[config.mk]
export PLATFORM = asap7
export DESIGN_NAME = mem_shim
export DESIGN_NICKNAME = d
export VERILOG_FILES = /design/src/rtl/mem_shim.sv
export SDC_FILE = /design/constraint.sdc
export NUM_CORES = 1
export LEC_CHECK = 0
export BUFFER_PORTS_ARGS = -buffer_cell BUFx2_ASAP7_75t_R
export CAP_MARGIN = 20
export CORE_ASPECT_RATIO = 1.2
export CORE_MARGIN = 2.5
export CORE_UTILIZATION = 40
export CORNER = BC
export DETAILED_ROUTE_END_ITERATION = 7
export HOLD_SLACK_MARGIN = 2.0
export PLACE_DENSITY = 0.66
export SYNTH_ARGS = -nofsm -noshare
export SYNTH_HDL_FRONTEND = slang
export SYNTH_SLANG_ARGS = --single-unit
[constraint.sdc]
# times in ps, capacitances in fF
create_clock -name clk -period 485 [get_ports clk]
set_clock_uncertainty 20 [all_clocks]
set_input_delay 24.25 -clock clk [delete_from_list [all_inputs] [get_ports clk]]
set_output_delay 24.25 -clock clk [all_outputs]
set_load 1 [all_outputs]
[src/rtl/mem_shim.sv]
// Request-FIFO to Avalon-MM DDR3 bridge: one outstanding command, 1-entry skid for late beats.
// Optional MEM_SHIM_RESP_REG_EN registers the read-response path (1 cycle); default is passthrough.
module mem_shim (
  input  logic        clk,
  input  logic        rst_n,
  input  logic [1:0]  mem_req_rd_cmd,
  input  logic [21:0] mem_req_rd_addr,
  input  logic [63:0] mem_req_rd_dta,
  output logic        mem_req_rd_en,
  input  logic        mem_req_rd_valid,
  output logic [63:0] mem_res_wr_dta,
  output logic        mem_res_wr_en,
  input  logic        mem_res_wr_almost_full,
  output logic [28:0] ddr3_addr,
  output logic [7:0]  ddr3_burstcnt,
  output logic        ddr3_read,
  output logic        ddr3_write,
  output logic [63:0] ddr3_writedata,
  output logic [7:0]  ddr3_byteenable,
  input  logic [63:0] ddr3_readdata,
  input  logic        ddr3_readdatavalid,
  input  logic        ddr3_waitrequest
);

  localparam int DATA_W = 64;
  localparam int ADDR_W = 22;

  typedef enum logic {IDLE, WAIT} state_t;

  state_t state, state_nxt;

  logic              saved_valid;
  logic [1:0]        skid_cmd_p1;
  logic [ADDR_W-1:0] skid_addr_p1;
  logic [DATA_W-1:0] skid_dta_p1;

  logic [1:0]        sel_cmd_p0;
  logic [ADDR_W-1:0] sel_addr_p0;
  logic [DATA_W-1:0] sel_dta_p0;
  logic              issue_skid, issue_beat, issue_cmd;
  logic              skid_cap, skid_drop;

  // Word address to DDR3 byte-pair address inside the 0x6 region.
  function automatic logic [28:0] map_addr(input logic [ADDR_W-1:0] a);
    return {4'b0110, 2'b00, a, 1'b0};
  endfunction

  assign ddr3_burstcnt   = 8'd1;
  assign ddr3_byteenable = 8'hFF;

  assign mem_req_rd_en = rst_n && (state == IDLE) && !saved_valid && !mem_res_wr_almost_full;

  // Stage p0: pick the skid entry ahead of the live beat
  always_comb begin
    sel_cmd_p0  = mem_req_rd_cmd;
    sel_addr_p0 = mem_req_rd_addr;
    sel_dta_p0  = mem_req_rd_dta;
    if (saved_valid) begin
      sel_cmd_p0  = skid_cmd_p1;
      sel_addr_p0 = skid_addr_p1;
      sel_dta_p0  = skid_dta_p1;
    end
  end

  always_comb begin
    state_nxt  = state;
    issue_skid = 1'b0;
    issue_beat = 1'b0;
    case (state)
      IDLE: begin
        issue_skid = saved_valid;
        issue_beat = !saved_valid && mem_req_rd_valid;
        if ((issue_skid || issue_beat) && sel_cmd_p0[1]) state_nxt = WAIT;
      end
      WAIT: begin
        if (!ddr3_waitrequest) state_nxt = IDLE;
      end
      default: state_nxt = IDLE;
    endcase
  end

  assign issue_cmd = (issue_skid || issue_beat) && sel_cmd_p0[1];
  assign skid_cap  = mem_req_rd_valid && ((state != IDLE) || issue_skid);
  assign skid_drop = skid_cap && saved_valid && !issue_skid;

  always_ff @(posedge clk or negedge rst_n) begin
    if (!rst_n) state <= IDLE;
    else        state <= state_nxt;
  end

  // Stage p1: Avalon command registers, held until waitrequest drops
  always_ff @(posedge clk or negedge rst_n) begin
    if (!rst_n) begin
      ddr3_read      <= 1'b0;
      ddr3_write     <= 1'b0;
      ddr3_addr      <= '0;
      ddr3_writedata <= '0;
    end else if (issue_cmd) begin
      ddr3_read      <= !sel_cmd_p0[0];
      ddr3_write     <= sel_cmd_p0[0];
      ddr3_addr      <= map_addr(sel_addr_p0);
      ddr3_writedata <= sel_dta_p0;
    end else if ((state == WAIT) && !ddr3_waitrequest) begin
      ddr3_read  <= 1'b0;
      ddr3_write <= 1'b0;
    end
  end

  // Stage p1: skid entry for a beat that lands while busy
  always_ff @(posedge clk or negedge rst_n) begin
    if (!rst_n) begin
      saved_valid  <= 1'b0;
      skid_cmd_p1  <= '0;
      skid_addr_p1 <= '0;
      skid_dta_p1  <= '0;
    end else if (skid_cap && !skid_drop) begin
      saved_valid  <= 1'b1;
      skid_cmd_p1  <= mem_req_rd_cmd;
      skid_addr_p1 <= mem_req_rd_addr;
      skid_dta_p1  <= mem_req_rd_dta;
    end else if (issue_skid) begin
      saved_valid <= 1'b0;
    end
  end

`ifdef MEM_SHIM_RESP_REG_EN
  logic              res_vld_p1;
  logic [DATA_W-1:0] res_dta_p1;

  // Stage p1: registered response path
  always_ff @(posedge clk or negedge rst_n) begin
    if (!rst_n) begin
      res_vld_p1 <= 1'b0;
      res_dta_p1 <= '0;
    end else begin
      res_vld_p1 <= ddr3_readdatavalid;
      if (ddr3_readdatavalid) res_dta_p1 <= ddr3_readdata;
    end
  end

  assign mem_res_wr_en  = res_vld_p1;
  assign mem_res_wr_dta = res_dta_p1;
`else
  assign mem_res_wr_en  = rst_n && ddr3_readdatavalid;
  assign mem_res_wr_dta = rst_n ? ddr3_readdata : '0;
`endif

  a_skid_no_overflow: assert property (@(posedge clk) disable iff (!rst_n) !skid_drop)
    else $error("mem_shim: request beat dropped, skid register already full");

  a_rw_exclusive: assert property (@(posedge clk) disable iff (!rst_n) !(ddr3_read && ddr3_write))
    else $error("mem_shim: ddr3_read and ddr3_write asserted together");

endmodule

# After elaboration in Yosys (flattened, before gate mapping)
# Index checks and enable logic that the tools add are counted.
totals:
  reg_bits: 179
  out_inout_bits: 177
  elab_cells: 47
classes:
  mux: 14
  bitwise_logic: 1
  reduce_logical: 23
op_table:
  columns: ["operator", "n"]
  rows:
  - ["$mux 64", 2]
  - ["$mux 22", 1]
  - ["$logic_and 1x1->1", 12]
  - ["$mux 1", 9]
  - ["$logic_not 1->1", 6]
  - ["$reduce_bool 2->1", 2]
  - ["$logic_or 1x1->1", 3]
  - ["$mux 2", 1]
  - ["$pmux 1 s2", 1]
  - ["$not 1->1", 1]

# Logic depth before layout (Yosys ltp)
# Gate-level depths: netlist of the first run.
depth:
  word_depth: 8
  ltp_mapped: 7
  ltp_nobuf: 4

# Worst setup path before layout of the first run
# OpenSTA, ideal clock, no wires.
synth_path:
  path_type: "register -> register"
  from: "register saved_valid"
  to: "register ddr3_writedata[10]"
  setup_time_ps: 15.2
  arrival_ps: 157.8
  required_time_ps: 449.8
  slack_ps: 292.0
  stages_incl_launch_ff: 8
  path_buffers: 3
  period_less_slack_ps: 193.0
  cell_sequence: "DFFASRHQNx1 -> BUFx6f -> AND3x2 -> OA21x2 -> BUFx6f -> BUFx6f -> OA211x2 -> AOI21x1"
synth_between:
  elab_chain_cells: 5
  elab_cells_between_ends: 8
  classes_between: "mux: 4; reduce/logical: 4"
synth_lines:
  columns: ["element", "line_no", "source"]
  rows:
  - ["start: declaration", "32", "logic saved_valid;"]
  - ["start signal: assignment", "112", "saved_valid <= 1'b0;"]
  - ["start signal: assignment", "117", "saved_valid <= 1'b1;"]
  - ["start signal: assignment", "122", "saved_valid <= 1'b0;"]
  - ["$logic_not 1->1", "72", "issue_beat = !saved_valid && mem_req_rd_valid;"]
  - ["$logic_and 1x1->1", "72", null]
  - ["$mux 1", "69", "case (state)"]
  - ["$logic_or 1x1->1", "82", "assign issue_cmd = (issue_skid || issue_beat) && sel_cmd_p0[1];"]
  - ["$logic_and 1x1->1", "82", null]
  - ["end signal: assignment", "102", "ddr3_writedata <= sel_dta_p0;"]
  - ["end: declaration", "18", "output logic [63:0] ddr3_writedata,"]
# Parallel ways exist; a longest one is shown, timed or not.
# A chain may end at the register's enable or synchronous reset.

# Final worst setup path of the first run
layout_path:
  from: "register saved_valid"
  to: "register skid_dta_p1[20]"
layout_between:
  elab_chain_cells: 7
  elab_cells_between_ends: 8
  classes_between: "mux: 1; reduce/logical: 7"
layout_lines:
  columns: ["element", "line_no", "source"]
  rows:
  - ["$mux 1", "69", null]
  - ["$logic_or 1x1->1", "83", "assign skid_cap = mem_req_rd_valid && ((state != IDLE) || issue_skid);"]
  - ["$logic_and 1x1->1", "83", null]
  - ["$logic_and 1x1->1 (2 in series)", "84", "assign skid_drop = skid_cap && saved_valid && !issue_skid;"]
  - ["$logic_not 1->1", "116", "end else if (skid_cap && !skid_drop) begin"]
  - ["$logic_and 1x1->1 (*)", "116", null]
  - ["end signal: assignment", "120", "skid_dta_p1 <= mem_req_rd_dta;"]
  - ["end: declaration", "35", "logic [DATA_W-1:0] skid_dta_p1;"]
# Every way passes the cells marked *; elsewhere a longest branch is shown, timed or not.

==> results of run 1 <==
-- critical path: stages, from the launching register on --
cell and delay [ps]:
DFFASRHQNx1 46, BUFx3 33, XOR2x2 39, AND2x4 54, BUFx6f 45, NOR2x1 15, AO21x1 18, BUFx2 13
-- logic make-up after synthesis --
logic type	Yosys count	synth area share (%)
compound gates	266	21.9
xor+xnor	1	0.124
fa+ha+maj	1	0.101
buf+inv	179	8.70
flops	179	52.3
other cells	2	0.0675
simple gates	248	16.8
-- state kept, by name, summed over array words and instances, names as in the netlist --
signal and count:
saved_valid 1, state 1, skid_cmd_p1 2, skid_addr_p1 22, ddr3_writedata 64, ddr3_addr 23
ddr3_write 1, skid_dta_p1 64, ddr3_read 1
-- metal layers --
| layer | track usage (%) | vias up |
|---|---|---|
| M5 | 2.50 | 2 |
| M7 | 0 | - |
| M3 | 15.1 | 772 |
| M1 | - | 4423 |
| M2 | 17.9 | 6232 |
| M4 | 5.41 | 133 |
| M6 | 0 | 0 |
-- worst paths after layout --
path                                         start               to  slack, ps
worst min-delay path            mem_req_rd_addr[6]  skid_addr_p1[6]          4
max in group asynchronous                    rst_n  skid_dta_p1[46]        293
worst min register to register       ddr3_addr[26]    ddr3_addr[26]         19
min in group asynchronous                    rst_n        ddr3_read         14
worst max register to register         saved_valid  skid_dta_p1[20]        146
worst max-delay path                   saved_valid  skid_dta_p1[20]        146
-- placed cells by master, fill, tap and decap left out, types with 3 or more instances in the layout --
cell	netlist	final
BUFx6f	11	3
TIEHIx1	1	188
BUFx10	0	16
INVx1	92	92
DFFASRHQNx1	179	179
TIELOx1	1	12
INVx3	0	5
BUFx2	68	764
INVx5	0	4
NAND2x1	88	88
NOR2x1	92	92
AOI21x1	86	86
AO21x1	90	90
OA211x2	87	87
BUFx3	8	6
AND2x2	65	65
-- power by group through the flow --
stage                     clock, mW  combinational, mW  sequential (mW)
after detailed placement          0               1.32             1.21
final                         0.473               1.60             1.20
after global routing          0.495               1.69             1.22
after global placement            0               1.31             1.21
after floorplan                   0               1.05             1.18
after CTS                     0.479               1.56             1.20
-- layout make-up --
class / count / share of cell area [%]
Timing Repair Buffer: 774 / 28.7
Multi-Input combinational cell: 516 / 25.5
Sequential cell: 179 / 34.4
Tap cell: 144 / 2.13
Clock inverter: 13 / 0.819
Clock buffer: 19 / 1.94
Tie cell: 200 / 4.43
Inverter: 92 / 2.04
==> qor.csv, run 1 <==
metric,value,unit
status,"complete, no violations",
start_util,40.8,%
p_int,2.07,mW
fin_cells,1937,
seqPwrFrac,36.7,%
drt_wl_total,3970,um
fin_util,62.1,%
p_sw_share,36.8,%
r2r_cells,7,
pwr-share-comb,48.9,%
syn_to_final_growth,52.3,%
wl_m2,1410,um
fin_crit_sh,69.9,%
finalMaxSlewViolations,0,
gr-total-overflow,0,
fin_ws,146,ps
ys_seq_area_share,52.3,%
tightest_slew,229,ps
wl_per_cell,2.05,um
synth_top_cell_area_share,52.3,%
drtIter0Drc,286,
p_switching,1.20,mW
seqCellArea,67.9,um^2
grt_use_total,8.28,%
n_fill_cell,1597,
hold_violations,0,
crit_path_start_kind,register,
die_w,21.4,um
yosysMostFrequentCell,DFFASRHQNx1,
cts_setup_buffers,0,
diodes,0,
postRouteAntennaNets,0,
io_buffer_count,313,
async_flop_share,100,%
cts_sinks,179,
route.detailed.drc,0,
dpl.cell_count,1453,
cts.path.max_buffers,2,
max_freq,2950,MHz
cts_hold_buffers,298,
final_cell_area,197,um^2
finalSetupTns,0,ps
power_density,16600,nW/um^2
wl_m4,623,um
insertion_delay,65,ps
whs,4.19,ps
cts_tree,built,
ctsHtreeMaxLevel,4,
synth_ff_type,DFFASRHQNx1,
ctsResizeCount,0,
io_pins,335,
synthCells,876,
via_count,11600,
slew_headroom,28.3,%
synth_area_leaders,"DFFASRHQNx1 52%, OA211x2 7.8%, AOI21x1 7.7%, NOR2x1 6.2%, AO21x1 6.1%",
dp_hpwl,2590,um
die_h,24.7,um
hold_path.class,in2reg,
cts-root-buf,BUFx4,
ir_worst_vdd,8400,uV
drtPass1Iterations,4,
setup.worst_path.end_class,register,
fp.coreArea,318,um^2
vias_per_cell,5.97,
setup.worst_path.class,reg2reg,
die_area,530,um^2
synth_area,130,um^2
critPathMaxFanout,91,
wl_m3,1790,um
rsz0062_at_grt,false,
clkPwrFrac,14.4,%
synth_commonest_cells,"179 x DFFASRHQNx1, 92 x INVx1, 92 x NOR2x1, 90 x AO21x1, 88 x NAND2x1",
synth_top_area_cell,DFFASRHQNx1,
setup_viol,0,
grt_pass1_vias,9997,
grt_max_degree,147,
synth_cell_type_count,20,
ys_ff_latch,179,
place_area,159,um^2
crit_required,525,ps
fin_crit,339,ps
critPathArrivalTime,379,ps
cts_buffers,17,
avgSynthCellArea,0.148,um^2
fin_nets,1938,
power,3.27,mW
path_clk_slew,14,ps
synth_warnings,1,
maxCapViolCount,0,
globalplace.congestion,0.537,
grt_pass1_wl,5660,um
dp_slack,169,ps
leakagePower,98.2,nW
drive_gt1_share,53.8,%
multi_input_area,50.4,um^2
holdPathStages,6,
row_count,72,
Power figures use the tool's default switching activity.
==> run 2: changes to the inputs <==
Clock period 485 ps to 350 ps, I/O delays scaled along.
==> run 2 against run 1 <==
Effect of this change:
- die area stayed put
- setup slack got worse by 77 ps
- clock power is 45% higher
- via count is 0.72% higher
- critical path depth fell by 1
- total power increased by 40%
- combinational power is 38% higher
- worst hold slack better by 0.53 ps
- non-clock buffer count up 7
- final cell count grew 0.36%
- maximum frequency rose by 21%
- largest cell class unchanged
==> qor.csv, run 2 (synthesis gave the netlist of run 1 again) <==
metric,value,unit,change
status,"complete, no violations",,
fin_ws,69.5,ps,-76.5 ps
hold_violations,0,,unchanged
maxCapViolCount,0,,unchanged
m3_usage,15.1,%,-0.050 points
io_pins,335,,unchanged
power_density,23000,nW/um^2,+39%
insertion_delay,65,ps,about the same
p_int,2.92,mW,+41%
grt_pass1_vias,10000,,+0.090%
vias_per_cell,5.99,,+0.36%
cts.path.max_buffers,2,,unchanged
die_area,530,um^2,unchanged
p_sw_share,36.0,%,-0.72 points
cts_hold_buffers,300,,+0.67%
drt_wl_total,4020,um,+1.1%
rrSetupSlack,69,ps,-77 ps
fin_crit,281,ps,-58.5 ps
fin_nets,1945,,+0.36%
row_count,72,,unchanged
via_count,11600,,+0.72%
cts_tree,built,,
crit_path_start_kind,register,,
globalplace.congestion,0.529,,-1.5%
grt_pass1_wl,5690,um,+0.42%
grt_max_degree,105,,-29%
final_cell_mix,"767 x BUFx2, 188 x TIEHIx1, 179 x DFFASRHQNx1",,
drtPass1Iterations,4,,unchanged
final_common_cell,BUFx2,,
path_clk_slew,13,ps,about the same
dp_hpwl,2670,um,+3.3%
grtUsagem2,18.6,%,+0.67 points
critPathArrivalTime,309,ps,-70 ps
leakagePower,99.6,nW,+1.5%
postRouteAntennaNets,0,,unchanged
hold_path.class,in2async,,
finalMaxSlewViolations,0,,unchanged
start_util,40.8,%,unchanged
startpoint,state,,
multi_input_area,50.4,um^2,unchanged
max_freq,3560,MHz,+21%
grt_busiest_layer,M2,,
route.detailed.drc,0,,unchanged
dp_slack,100,ps,-68.7 ps
fin_crit_sh,80.2,%,+10 points
power,4.57,mW,+40%
fp.coreArea,318,um^2,unchanged
whs,4.73,ps,+0.534 ps
dpl.cell_count,1460,,+0.48%
setup.worst_path.end_class,register,,
crit_required,379,ps,-147 ps
cts_buffers,17,,unchanged
cts-root-buf,BUFx4,,
ctsHtreeMaxLevel,4,,unchanged
drtIter0Drc,225,,-21%
n_fill_cell,1609,,+0.75%
gr-total-overflow,0,,unchanged
fin_cells,1944,,+0.36%
r2r_cells,6,,-1
setup.worst_path.class,reg2reg,,
crit_end,skid_addr_p1[10],,
reg.largest.list,"ddr3_writedata: 64 flops, skid_dta_p1: 64 flops, ddr3_addr: 23 flops",,
wl_per_cell,2.07,um,+0.72%
ctsResizeCount,0,,unchanged
die_h,24.7,um,unchanged
p_switching,1.65,mW,+37%
die_w,21.4,um,unchanged
diodes,0,,unchanged
finalSetupTns,0,ps,unchanged
r2r-end,skid_addr_p1[10],,
critPathMaxFanout,58,,-36%
io_buffer_count,313,,unchanged
pwr-share-comb,48.4,%,-0.5 points
drive_gt1_share,53.9,%,+0.18 points
cts_sinks,179,,unchanged
tightest_slew,196,ps,-33.3 ps
ir_worst_vdd,7250,uV,-14%
gr-usage-m4,5.14,%,-0.27 points
rsz0062_at_grt,false,,
syn_to_final_growth,53.0,%,
slew_headroom,38.7,%,+10 points
seqCellArea,67.9,um^2,unchanged
grt_use_total,8.33,%,+0.056 points
seqPwrFrac,36.6,%,about the same
crit-reg2reg-launch,state,,
clkPwrFrac,15.0,%,+0.6 points
cts_setup_buffers,0,,unchanged
setup_viol,0,,unchanged
==> run 2: changes by cell type in the layout (fill, tap and decap cells not counted) <==
cell	change
BUFx12	+1
BUFx2	+3
BUFx3	+1
BUFx6f	+6
BUFx8	+4
CKINVDCx5p33	-1
CKINVDCx6p67	-1
INVx3	-4
INVx4	+1
INVx5	-3
==> run 2: metal layers <==
layer / vias up / wire length [um]
M1: 4437 / -
M2: 6260 / 1440
M3: 805 / 1800
M4: 143 / 623
M5: 0 / 152
M6: 0 / 0
M7: - / 0
==> run 2: final cells by class <==
cell class	count	share of cell area, %
clock buffer	27	2.51
clock inverter	5	0.220
inverter	92	2.03
multi-input combinational	516	25.4
sequential	179	34.2
tap	144	2.12
tie	200	4.41
timing repair buffer	781	29.1
==> run 2: worst min path at each step <==
stage                               to  slack, ps  cells past startpoint
floorplan                ddr3_addr[10]        -19                      0
global placement       skid_dta_p1[12]         14                      2
detailed placement     skid_dta_p1[11]         14                      2
CTS                 ddr3_writedata[52]        -42                      1
global route            skid_dta_p1[4]          3                      7
finish              ddr3_writedata[46]          5                      3
==> run 2: power groups by stage <==
stage                     Sequential [mW]  Combinational [mW]  Clock [mW]
after floorplan                      1.64                1.46           0
after global placement               1.68                1.80           0
after detailed placement             1.68                1.82           0
after CTS                            1.67                2.16       0.694
after global routing                 1.70                2.33       0.718
final                                1.67                2.21       0.684
==> run 2: through the flow <==
step / instance area (um^2) / util [%]
detailed placement: 160 / 50.3
finish: 198 / 62.4
CTS: 187 / 58.9
global route: 198 / 62.4
floorplan: 138 / -
global placement: 160 / 50.3
==> run 2: critical path, stage by stage, from the launching register on <==
cell,delay [ps]
DFFASRHQNx1,60
XOR2x2,30
AND2x4,34
BUFx3,46
NOR2x1,11
AO21x1,13
BUFx2,13
